File: src/rtl/pc_gen_pkg.sv
// rtl/pc_gen_pkg.sv - shared next-PC select codes and PC generator state encodings
package pc_gen_pkg;

    localparam int PC_SEL_WIDTH = 2;

    localparam logic [PC_SEL_WIDTH-1:0] PC_SEL_ADD4 = 2'd0;
    localparam logic [PC_SEL_WIDTH-1:0] PC_SEL_JAL  = 2'd1;
    localparam logic [PC_SEL_WIDTH-1:0] PC_SEL_JALR = 2'd2;
    localparam logic [PC_SEL_WIDTH-1:0] PC_SEL_NONE = 2'd3;

    typedef enum logic [2:0] {
        PC_GEN_ST_BOOT  = 3'd0,
        PC_GEN_ST_FETCH = 3'd1,
        PC_GEN_ST_EXEC  = 3'd2,
        PC_GEN_ST_TRAP  = 3'd3,
        PC_GEN_ST_HALT  = 3'd4
    } pc_gen_state_e;

endpackage

File: src/rtl/pc_gen_target.sv
// rtl/pc_gen_target.sv - combinational next-PC target select with alignment check
module pc_gen_target
    import pc_gen_pkg::*;
#(
    parameter int XLEN   = 32,
    parameter int IALIGN = 32
) (
    input  logic [XLEN-1:0]         pc,
    input  logic [XLEN-1:0]         rs1,
    input  logic [XLEN-1:0]         imm,
    input  logic [PC_SEL_WIDTH-1:0] pc_sel,
    input  logic                    taken,
    output logic [XLEN-1:0]         target,
    output logic                    misaligned,
    output logic                    is_halt
);

    logic [XLEN-1:0] pc_rel;
    logic [XLEN-1:0] jalr_raw;
    logic [XLEN-1:0] jalr_mask;

    assign pc_rel    = pc + imm;
    assign jalr_raw  = rs1 + imm;
    assign jalr_mask = {{(XLEN-1){1'b1}}, 1'b0};

    // A taken branch outranks whatever the decoder selected, NONE included.
    always_comb begin
        target  = pc + XLEN'(4);
        is_halt = 1'b0;
        if (taken) begin
            target = pc_rel;
        end else begin
            case (pc_sel)
                PC_SEL_JAL:  target = pc_rel;
                PC_SEL_JALR: target = jalr_raw & jalr_mask;
                PC_SEL_NONE: is_halt = 1'b1;
                default:     target = pc + XLEN'(4);
            endcase
        end
    end

    assign misaligned = (IALIGN == 16) ? target[0] : (target[1:0] != 2'b00);

endmodule

File: src/rtl/pc_gen.sv
// rtl/pc_gen.sv - PC register, fetch handshake and commit-driven FSM; PC_GEN_PERF_EN adds perf counters
module pc_gen
    import pc_gen_pkg::*;
#(
    parameter int              XLEN         = 32,
    parameter logic [XLEN-1:0] RESET_VECTOR = '0,
    parameter logic [XLEN-1:0] TRAP_VECTOR  = XLEN'(32'h0000_0100),
    parameter int              IALIGN       = 32
) (
    input  logic                    clk,
    input  logic                    rst_n,
    output logic                    fetch_valid,
    input  logic                    fetch_ready,
    output logic [XLEN-1:0]         fetch_pc,
    input  logic                    commit,
    input  logic [PC_SEL_WIDTH-1:0] pc_sel,
    input  logic                    taken,
    input  logic [XLEN-1:0]         rs1,
    input  logic [XLEN-1:0]         imm,
    input  logic                    stall,
    output logic [XLEN-1:0]         pc,
    output logic                    halted,
    output logic                    trap,
    output logic [XLEN-1:0]         trap_tval
`ifdef PC_GEN_PERF_EN
    ,
    output logic [31:0]             perf_redirects,
    output logic [31:0]             perf_stall_cycles
`endif
);

    pc_gen_state_e   state_q, state_d;
    logic [XLEN-1:0] pc_q, pc_d;
    logic [XLEN-1:0] tval_q, tval_d;

    logic [XLEN-1:0] target;
    logic            misaligned;
    logic            is_halt;
    logic            commit_go;

    pc_gen_target #(
        .XLEN   (XLEN),
        .IALIGN (IALIGN)
    ) u_target (
        .pc         (pc_q),
        .rs1        (rs1),
        .imm        (imm),
        .pc_sel     (pc_sel),
        .taken      (taken),
        .target     (target),
        .misaligned (misaligned),
        .is_halt    (is_halt)
    );

    assign commit_go = (state_q == PC_GEN_ST_EXEC) && commit && !stall;

    always_comb begin
        state_d = state_q;
        pc_d    = pc_q;
        tval_d  = tval_q;
        case (state_q)
            PC_GEN_ST_BOOT:  state_d = PC_GEN_ST_FETCH;
            PC_GEN_ST_FETCH: if (fetch_ready) state_d = PC_GEN_ST_EXEC;
            PC_GEN_ST_EXEC: begin
                if (commit_go) begin
                    if (is_halt) begin
                        state_d = PC_GEN_ST_HALT;
                    end else if (misaligned) begin
                        state_d = PC_GEN_ST_TRAP;
                        tval_d  = target;
                    end else begin
                        state_d = PC_GEN_ST_FETCH;
                        pc_d    = target;
                    end
                end
            end
            PC_GEN_ST_TRAP: begin
                state_d = PC_GEN_ST_FETCH;
                pc_d    = TRAP_VECTOR;
            end
            PC_GEN_ST_HALT:  state_d = PC_GEN_ST_HALT;
            default:         state_d = PC_GEN_ST_BOOT;
        endcase
    end

    always_ff @(posedge clk or negedge rst_n) begin
        if (!rst_n) begin
            state_q <= PC_GEN_ST_BOOT;
            pc_q    <= RESET_VECTOR;
            tval_q  <= '0;
        end else begin
            state_q <= state_d;
            pc_q    <= pc_d;
            tval_q  <= tval_d;
        end
    end

    assign fetch_valid = (state_q == PC_GEN_ST_FETCH);
    assign fetch_pc    = pc_q;
    assign pc          = pc_q;
    assign halted      = (state_q == PC_GEN_ST_HALT);
    assign trap        = (state_q == PC_GEN_ST_TRAP);
    assign trap_tval   = tval_q;

`ifdef PC_GEN_PERF_EN
    logic [31:0] redirects_q, redirects_d;
    logic [31:0] stalls_q, stalls_d;
    logic        redirect_ev;
    logic        stall_ev;

    assign redirect_ev = commit_go && !is_halt && !misaligned && (target != pc_q + XLEN'(4));
    assign stall_ev    = (state_q == PC_GEN_ST_EXEC) && commit && stall;

    always_comb begin
        redirects_d = redirects_q;
        stalls_d    = stalls_q;
        if (redirect_ev && (redirects_q != 32'hFFFF_FFFF)) redirects_d = redirects_q + 32'd1;
        if (stall_ev && (stalls_q != 32'hFFFF_FFFF))       stalls_d    = stalls_q + 32'd1;
    end

    always_ff @(posedge clk or negedge rst_n) begin
        if (!rst_n) begin
            redirects_q <= '0;
            stalls_q    <= '0;
        end else begin
            redirects_q <= redirects_d;
            stalls_q    <= stalls_d;
        end
    end

    assign perf_redirects    = redirects_q;
    assign perf_stall_cycles = stalls_q;
`endif

endmodule
File: config.mk
export PLATFORM = ihp-sg13g2
export DESIGN_NAME = pc_gen
export DESIGN_NICKNAME = d
export VERILOG_FILES = /design/src/rtl/pc_gen_pkg.sv /design/src/rtl/pc_gen_target.sv /design/src/rtl/pc_gen.sv
export SDC_FILE = /design/constraint.sdc
export NUM_CORES = 1
export LEC_CHECK = 0
export ABC_CLOCK_PERIOD_IN_PS = 2600
export BUFFER_PORTS_ARGS = -buffer_cell sg13g2_buf_2
export CORE_UTILIZATION = 55
export CTS_CLUSTER_SIZE = 4
export DETAILED_ROUTE_END_ITERATION = 10
export MAX_ROUTING_LAYER = Metal4
export PLACE_DENSITY = 0.8
export SYNTH_ARGS = -nofsm -noshare
export SYNTH_HDL_FRONTEND = slang
export SYNTH_HIERARCHICAL = 1
export SYNTH_SLANG_ARGS = --single-unit
File: constraint.sdc
create_clock -name clk -period 2.6 [get_ports clk]
set_input_delay 0.39 -clock clk [delete_from_list [all_inputs] [get_ports clk]]
set_output_delay 0.39 -clock clk [all_outputs]
set_load 0.005 [all_outputs]
==> flow_summary.yaml, run 1 <==
clocking:
  cts_made_buffers: 17
  clkSinkCount: 67
  clockRootBuffer: "buf_8"
  cts_tree: "built"
  cts.htree.levels: 4
  clk_pin_slew_ns: 0.03
  postCtsHoldBufs: 0
  clock_latency_ns: 0.30
  ctsLongestPathBuffers: 2
floorplan:
  nWellTaps: 0
  die_area_um2: 38360
  dieHeight_um: 195.9
  initial_utilization_pct: 55.92
  rows: 42
  die_w_um: 195.9
  io_pins: 171
  placeableCoreArea_um2: 25450
global_route:
  metal4_usage_pct: 0.2548
  grt_pass1_wl_mm: 52.04
  grt_most_used_layer: "Metal2"
  antenna_found_initial: 0
  grt_max_degree: 17
  use_metal2_pct: 29.13
  grt_pass1_vias: 7846
  grt_util_metal3_pct: 18.14
  globalRoute.totalOverflow: 0
  grtUsageTotal_pct: 16.05
yosys:
  synth_area_leader_cell: "dfrbpq_1"
  syn_area_um2: 14230
  yosysSeqAreaShare_pct: 23.06
  ys_types: 37
  synth-seq-cells: 67
  synth_flop_cell: "dfrbpq_1"
  ys.warnings.count: 4
  synth_nets: 1125
  yosys.area.top_type_share_pct: 23.06
  syn_avg_cell_area_um2: 13.52
  yosys-top-cells-area: "dfrbpq_1 23%, xnor2_1 9.2%, mux2_1 8.4%, a21o_1 5.9%, buf_8 5.0%"
  syn_inst: 1053
setup_path:
  critPathMaxStageDelay_ns: 0.28
  start_kind: "flip-flop"
  cp_slowest_cell: "and4_2"
  cp.arrival_ns: 2.71
  cp-end-kind: "flip-flop"
  worstSetupPathType: "reg2reg"
  worstPathRequired_ns: 2.79
  worstPathCellList: "nand4_1 -> buf_2 -> nor4_2 -> nand4_1 -> buf_1 -> nor2_2 -> nand2_2 -> nor4_2 -> and4_2 -> nand3_1 -> xor2_1 -> a21oi_2 -> and3_1 -> mux2_1 -> a21o_1"
  cp_max_fo: 5
sta:
  setup_violations: 0
  slew_viol_final: 0
  max_freq_mhz: 396.3
  worst_pin_slew_ns: 0.5168
  timing.slew.headroom_pct: 79.39
  clock_skew_ns: 0.01074
  fin_tns_setup_ns: 0
  hold_viol: 0
  drv_fanout: 1
  period_needed_ns: 2.523
  min_period_over_period_pct: 97.05
detailed_routing:
  viasPerCell: 6.281
  routed_wl_mm: 33.74
  drtIter0Drc: 515
  dr.pass1.iters: 4
  remaining_drc_errors: 0
  wire_per_inst_um: 26.59
  num_vias: 7970
  ant_nets: 0
finish:
  finish.instance_area_um2: 16030
  area_growth_pct: 12.66
  fillers: 1371
  fin_nets: 1330
  diodes: 0
  layout-drive-gt1-share_pct: 16.78
  instances_no_fill: 1269
run_status:
  status: "finished, violations left"
  violations: "max-fanout violations"
placement:
  hpwlAfterDp_mm: 27.52
  dpl_cell_area_um2: 15180
  post-place-cells: 1235
  routabilityCongestion: 0.6736
  io_buffers: 170
flow_run:
  maxCapViolCount: 0
power:
  leakagePower_uw: 0.6856
  peakVddDrop_mv: 6.852
  p_per_area_nw_per_um2: 393.6
hold_path:
  min_path_type: "in2reg"
-- registers in the layout, summed over array words and instances (netlist names) --
signal     cells
trap_tval     32
fetch_pc      32
state_q        3
-- cells by family after synthesis --
kind of cell	Yosys count	share of synthesized area, %
simple gates	353	21.60
mux	67	8.555
xor+xnor	136	13.87
flops	67	23.06
compound gates	264	19.88
buf+inv	166	13.03
-- through the flow --
step	hold WS [ns]	worst slack, ns	util (%)	total power, uW
2_1_floorplan	0.2683	0.2049	-	4287
3_3_place_gp	0.2935	-0.02039	59.64	4882
3_5_place_dp	0.2851	-0.07584	59.64	4956
4_1_cts	0.2349	0.1343	62.86	6315
5_1_grt	0.2403	-0.01927	63.00	6679
6_report	0.2581	0.07661	63.00	6311
-- layout by cell type (no fill, tap or decap), types with 42 or more instances in the layout --
cell        n
dfrbpq_1   67
o21ai_1    66
xor2_1     46
inv_1      48
a22oi_1    42
a21o_1     66
a21oi_1    68
and2_1     49
buf_2     180
buf_1     135
mux2_1     66
nand2_1    71
xnor2_1    90
nor2_1     91
-- worst paths after layout --
kind                       cells after the start           end         from  slack (ns)
setup / recovery                              15  fetch_pc[31]  fetch_pc[5]        0.08
hold / removal                                 2    state_q[0]  fetch_ready        0.26
setup reg to reg                              15  fetch_pc[31]  fetch_pc[5]        0.08
hold reg to reg                                1    state_q[0]   state_q[2]        0.30
max in group asynchronous                      4  trap_tval[4]        rst_n        1.57
min in group asynchronous                      1  fetch_pc[20]        rst_n        0.32
-- Yosys cell counts (29+ instances only) --
cell type	n
nand3_1	29
xor2_1	46
and2_1	49
buf_8	30
dfrbpq_1	67
a21o_1	66
nor2_1	91
inv_1	35
mux2_1	66
a22oi_1	42
a21oi_1	68
o21ai_1	66
nand2_1	72
buf_1	87
xnor2_1	90
-- where the power goes --
part / total (uW) / internal [uW] / switching [uW]
Clock: 1340 / 935 / 401
Sequential: 2220 / 1970 / 247
Combinational: 2760 / 1320 / 1440
Total: 6310 / 4230 / 2080
-- layer usage --
| layer | up-vias | wire length (um) |
|---|---|---|
| Metal1 | 4027 | - |
| Metal2 | 3647 | 17070 |
| Metal3 | 296 | 15050 |
| Metal4 | 0 | 1625 |
| Metal5 | - | 0 |
-- layout make-up --
class	instances	area (um2)	area share, %
Timing Repair Buffer	317	2642	16.48
Clock buffer	17	749.3	4.674
Sequential cell	67	3282	20.47
Inverter	35	190.5	1.188
Multi-Input combinational cell	820	9099	56.75
Clock inverter	13	70.76	0.4413
-- repair_timing --
item / 4_1_cts / 5_1_grt
setup endpoints to repair: 0 / 3
resized for setup: 0 / 1
setup buffers: 0 / 4
-- critical path: cells and delay by family (launching register included) --
family	cells	cell delay, ns
and+or+nand+nor	9	1.52
DFF	1	0.24
buffers and inverters	2	0.24
AOI/OAI and AO/OA	2	0.18
xor gates and xnor gates	1	0.13
muxes	1	0.10
No activity file was read; power rests on OpenSTA's default activity.
==> inputs of run 2 (changes only) <==
--- a/config.mk
+++ b/config.mk
@@ -5,14 +5,14 @@
 export SDC_FILE = /design/constraint.sdc
 export NUM_CORES = 1
 export LEC_CHECK = 0
-export ABC_CLOCK_PERIOD_IN_PS = 2600
+export ABC_CLOCK_PERIOD_IN_PS = 2100
 export BUFFER_PORTS_ARGS = -buffer_cell sg13g2_buf_2
-export CORE_UTILIZATION = 55
+export CORE_UTILIZATION = 53
 export CTS_CLUSTER_SIZE = 4
 export DETAILED_ROUTE_END_ITERATION = 10
 export MAX_ROUTING_LAYER = Metal4
-export PLACE_DENSITY = 0.8
+export PLACE_DENSITY = 0.81
+export SLEW_MARGIN = 20
 export SYNTH_ARGS = -nofsm -noshare
 export SYNTH_HDL_FRONTEND = slang
-export SYNTH_HIERARCHICAL = 1
 export SYNTH_SLANG_ARGS = --single-unit
==> constraint.sdc (replaced) <==
create_clock -name clk -period 2.1 [get_ports clk]
set_input_delay 0.315 -clock clk [delete_from_list [all_inputs] [get_ports clk]]
set_output_delay 0.315 -clock clk [all_outputs]
set_load 0.005 [all_outputs]
==> flow_summary.yaml, run 2 <==
setup_path:
  cp-end-kind: "flip-flop"
  worstPathCellList: "buf_8 -> xnor2_1 -> nor4_2 -> buf_2 -> nand4_1 -> nand3_1 -> or3_1 -> nand4_1 -> nand3_1 -> a221oi_1 -> nor3_2 -> buf_2 -> mux2_1 -> nor2_2 -> nor4_2 -> o21ai_1"
  path_buf_inv: 3
  worstSetupPathType: "reg2reg"
  critPathMaxStageDelay_ns: 0.21
  cp_slowest_cell: "nor4_2"
  critPathTopFamily: "simple AND/OR/NAND/NOR gates"
  cp.arrival_ns: 2.50
  cp_max_fo: 6
  start_kind: "flip-flop"
  worstPathRequired_ns: 2.28
yosys:
  ys_types: 39
  syn_area_um2: 13870
  synth_area_leader_cell: "dfrbpq_1"
  synth_nets: 1205
  syn_avg_cell_area_um2: 12.24
  yosysMostFrequentCell: "nand2_1"
  yosysSeqAreaShare_pct: 23.67
  yosys-top-cells-area: "dfrbpq_1 24%, xnor2_1 11%, o21ai_1 7.7%, nand2_1 6.9%, buf_1 5.4%"
  netlist_top_cells_count: "131 x nand2_1, 117 x o21ai_1, 104 x buf_1, 104 x nor2_1, 102 x xnor2_1"
  yosys.area.top_type_share_pct: 23.67
  ys.warnings.count: 1
  synth-seq-cells: 67
  synth_flop_cell: "dfrbpq_1"
  syn_inst: 1133
power:
  p_per_area_nw_per_um2: 469.9
  switching_share_pct: 36.11
  finalPower_uw: 8709
  leakagePower_uw: 0.5877
  p_int_uw: 5564
  seq_power_share_pct: 31.6
  p_clk_share_pct: 19.2
  peakVddDrop_mv: 12.76
  power_frac_comb_pct: 49.2
  p_switching_uw: 3145
global_route:
  globalRoute.totalOverflow: 0
  grt_pass1_wl_mm: 61.68
  grt_pass1_vias: 9302
  grtUsageTotal_pct: 18.72
  antenna_found_initial: 0
  grt_max_degree: 17
floorplan:
  placeableCoreArea_um2: 25600
  initial_utilization_pct: 54.17
  io_pins: 171
  die_w_um: 196.8
  dieHeight_um: 196.8
  nWellTaps: 0
  die_area_um2: 38720
  rows: 42
sta:
  timing.slew.headroom_pct: 88.55
  timing.final.ws_setup_ns: -0.2183
  period_needed_ns: 2.318
  grt_setup_unrepaired: "true"
  clock_skew_ns: 0.007385
  slew_viol_final: 0
  max_freq_mhz: 431.4
  whs_ns: 0.1754
  hold_viol: 0
  min_period_over_period_pct: 110.4
  drv_fanout: 1
  setup_violations: 29
  worst_pin_slew_ns: 0.2872
finish:
  mostFrequentLayoutCells: "311 x buf_1, 217 x buf_2, 125 x nand2_1, 117 x o21ai_1, 102 x xnor2_1"
  layout_commonest_cell: "buf_1"
  fin_nets: 1636
  seq_area_um2: 3300
  multiInputGateArea_um2: 9331
  diodes: 0
  fillers: 1175
  area_growth_pct: 33.62
  layout-drive-gt1-share_pct: 20.70
placement:
  hpwlAfterDp_mm: 31.38
  io_buffers: 170
  routabilityCongestion: 0.6801
clocking:
  postCtsHoldBufs: 0
  cts_made_buffers: 17
  clk_pin_slew_ns: 0.03
  clkSinkCount: 67
  clockRootBuffer: "buf_8"
  cts_tree: "built"
  ctsLongestPathBuffers: 2
  cts.htree.levels: 4
  clock_latency_ns: 0.30
flow_run:
  maxCapViolCount: 0
detailed_routing:
  remaining_drc_errors: 0
  num_vias: 10020
  ant_nets: 0
  viasPerCell: 6.361
  drtIter0Drc: 1016
  routed_wl_mm: 42.17
  wire_per_inst_um: 26.77
  dr.pass1.iters: 5
hold_path:
  min_path_type: "in2reg"
run_status:
  status: "finished, violations left"
  violations: "max-fanout violations, negative setup slack"
-- run 2: cell count changes after synthesis, moves of 13 or more --
cell / before / now
nand2_1: 72 / 131
and2_1: 49 / 30
o21ai_1: 66 / 117
nor2_1: 91 / 104
mux2_1: 66 / 13
buf_4: 3 / 22
buf_1: 87 / 104
buf_8: 30 / 3
a21o_1: 66 / 33
a221oi_1: 20 / 34
xor2_1: 46 / 31
-- run 2: what timing repair did --
action,CTS,global route
resized for setup,22,78
setup buffers,35,46
hold endpoints to repair,0,0
pin swaps,44,88
endpoints found under the setup margin,17,44
cloned,0,0
-- run 2: layout make-up --
cell class	instances	share of cell area (%)
multi-input cells	887	50.35
repair buffers	551	26.24
flip-flops and latches	67	17.81
clock buffers	17	4.043
inverters	40	1.175
clock inverters	13	0.3818
-- run 2: kinds of logic (layout without fill, tap and decap cells) --
family,count (synthesis),count (layout),share of synthesized area (%)
and+or+nand+nor,453,453,28.35
AOI/OAI and AO/OA,288,288,21.62
buffers and inverters,179,621,10.74
xor gates and xnor gates,133,133,13.92
DFF,67,67,23.67
muxes,13,13,1.701
-- run 2: final timing paths --
path	from	end	slack [ns]	cells past startpoint
max reg2reg	fetch_pc[6]	trap_tval[30]	-0.22	16
min	fetch_ready	state_q[0]	0.18	2
min in group asynchronous	rst_n	fetch_pc[18]	0.28	1
max	fetch_pc[6]	trap_tval[30]	-0.22	16
min reg2reg	trap_tval[14]	trap_tval[14]	0.28	2
max in group asynchronous	rst_n	trap_tval[6]	1.22	3
-- run 2: power by group through the flow --
stage	clock (uW)	sequential, uW	combinational (uW)
2_1_floorplan	0	2630	2380
3_3_place_gp	0	2720	3700
3_5_place_dp	0	2720	3830
4_1_cts	1680	2730	3930
5_1_grt	1740	2790	4640
6_report	1670	2750	4290
-- run 2: worst register-to-register path, stage delays in order (launching register included) --
cell,delay [ns]
dfrbpq_2,0.20
buf_8,0.09
xnor2_1,0.12
nor4_2,0.21
buf_2,0.14
nand4_1,0.12
nand3_1,0.09
or3_1,0.14
nand4_1,0.16
nand3_1,0.10
a221oi_1,0.11
nor3_2,0.19
buf_2,0.13
mux2_1,0.12
nor2_2,0.04
nor4_2,0.17
o21ai_1,0.08
-- run 2: through the flow --
stage	setup slack [ns]	cells	cell area, um2	utilization, %	setup TNS, ns
2_1_floorplan	-0.1760	1133	13930	-	-1.339
3_3_place_gp	-0.2798	1481	16600	64.82	-7.627
3_5_place_dp	-0.3948	1481	16600	64.82	-10.59
4_1_cts	-0.003561	1546	17880	69.82	-0.003561
5_1_grt	-0.3567	1575	18530	72.38	-7.284
6_report	-0.2183	1575	18530	72.38	-2.923
-- run 2: routing by layer --
layer | wire length, um | track usage (%)
Metal2 | 19670 | 33.36
Metal3 | 17640 | 20.66
Metal4 | 4864 | 1.581
Metal5 | 0 | -
==> inputs of run 3 (changes only) <==
--- a/config.mk
+++ b/config.mk
@@ -12,7 +12,8 @@
 export DETAILED_ROUTE_END_ITERATION = 10
 export MAX_ROUTING_LAYER = Metal4
 export PLACE_DENSITY = 0.81
-export SLEW_MARGIN = 20
+export SETUP_SLACK_MARGIN = 0.5
+export SLEW_MARGIN = 40
 export SYNTH_ARGS = -nofsm -noshare
 export SYNTH_HDL_FRONTEND = slang
 export SYNTH_SLANG_ARGS = --single-unit
==> flow_summary.yaml, run 3 (synthesis gave the netlist of run 2 again) <==
sta:
  period_needed_ns: 2.384
  timing.slew.headroom_pct: 88.47
  max_freq_mhz: 419.4
  clock_skew_ns: 0.01165
  setup_violations: 34
  worst_pin_slew_ns: 0.2891
  min_period_over_period_pct: 113.5
  drv_fanout: 1
  slew_viol_final: 0
  hold_viol: 0
  timing.final.ws_setup_ns: -0.2843
  fin_tns_setup_ns: -4.119
  grt_setup_unrepaired: "true"
setup_path:
  cp_slowest_cell: "dfrbpq_2"
  cp_max_fo: 3
  r2r_slack_ns: -0.28
  start_kind: "flip-flop"
  path_buf_inv: 21
  crit_top_cell: "buf_1"
  cp-end-kind: "flip-flop"
  worstSetupPathType: "reg2reg"
  worstPathRequired_ns: 2.28
  critPathTopFamily: "buffers and inverters"
  cp.arrival_ns: 2.57
  critPathMaxStageDelay_ns: 0.22
detailed_routing:
  routed_wl_mm: 43.32
  dr.pass1.iters: 5
  wire_per_inst_um: 27.47
  drtIter0Drc: 996
  num_vias: 10210
  viasPerCell: 6.477
  remaining_drc_errors: 0
  ant_nets: 0
floorplan:
  nWellTaps: 0
  placeableCoreArea_um2: 25600
  io_pins: 171
  die_w_um: 196.8
  die_area_um2: 38720
  initial_utilization_pct: 54.17
  dieHeight_um: 196.8
  rows: 42
global_route:
  globalRoute.totalOverflow: 0
  grt_pass1_wl_mm: 63.94
  grtUsageTotal_pct: 19.54
  grt_pass1_vias: 9435
  grt_max_degree: 17
  antenna_found_initial: 0
flow_run:
  maxCapViolCount: 0
finish:
  layout-drive-gt1-share_pct: 20.99
  layout_commonest_cell: "buf_1"
  area_growth_pct: 33.69
  fin_nets: 1638
  fillers: 1187
  mostFrequentLayoutCells: "312 x buf_1, 213 x buf_2, 125 x nand2_1, 117 x o21ai_1, 102 x xnor2_1"
  instances_no_fill: 1577
  diodes: 0
power:
  peakVddDrop_mv: 13.59
  p_per_area_nw_per_um2: 483.9
  finalPower_uw: 8972
  leakagePower_uw: 0.5870
run_status:
  status: "finished, violations left"
  violations: "max-fanout violations, negative setup slack"
hold_path:
  min_path_type: "in2reg"
clocking:
  clock_latency_ns: 0.31
  cts_tree: "built"
  clk_pin_slew_ns: 0.03
  cts.htree.levels: 4
  clkSinkCount: 67
  ctsLongestPathBuffers: 2
  cts_made_buffers: 17
  clockRootBuffer: "buf_8"
placement:
  hpwlAfterDp_mm: 30.99
  routabilityCongestion: 0.6852
  io_buffers: 170
  post-place-cells: 1467
## run 3: cell count changes in the layout (fill, tap and decap cells not counted), sizes merged
cell  change
buf       +2
## run 3: cell type report
class	count	area, um2	share of cell area (%)
clock buffer	17	749.3	4.041
clock inverter	13	70.76	0.3816
inverter	40	217.7	1.174
multi-input combinational	887	9353	50.45
sequential	67	3300	17.80
timing repair buffer	553	4850	26.16
## run 3: power by group
group	internal, uW	switching (uW)	total, uW
sequential	2450	294	2750
combinational	2100	2460	4550
clock	1160	513	1670
## run 3: metal layers
| layer | vias to the layer above | wire length (um) | global-route usage, % |
|---|---|---|---|
| Metal5 | - | 0 | - |
| Metal4 | 0 | 5601 | 2.166 |
| Metal3 | 850 | 17720 | 20.49 |
| Metal2 | 4603 | 20000 | 35.67 |
| Metal1 | 4761 | - | - |
## run 3: final timing paths
path | start | endpoint | cells after the start
setup / recovery | fetch_pc[9] | trap_tval[9] | 25
hold / removal | fetch_ready | state_q[0] | 2
setup reg to reg | fetch_pc[9] | trap_tval[9] | 25
hold reg to reg | trap_tval[31] | trap_tval[31] | 2
max in group asynchronous | rst_n | trap_tval[8] | 4
min in group asynchronous | rst_n | fetch_pc[26] | 1
## run 3: through the flow
step	setup WS, ns	util (%)	hold WS [ns]	cell area [um2]
2_1_floorplan	-0.1753	-	0.2698	14060
3_3_place_gp	-0.3357	64.49	0.2723	16510
3_5_place_dp	-0.4335	64.49	0.2762	16510
4_1_cts	-0.09963	71.13	0.1453	18210
5_1_grt	-0.3554	72.41	0.1533	18540
6_report	-0.2843	72.41	0.1713	18540
## run 3: timing repair
action / in CTS / in global routing
pin swaps: 62 / 53
setup buffers: 58 / 22
setup endpoints to repair: 58 / 60
hold buffers: 0 / 0
hold endpoints to repair: 0 / 0
resized for setup: 72 / 38
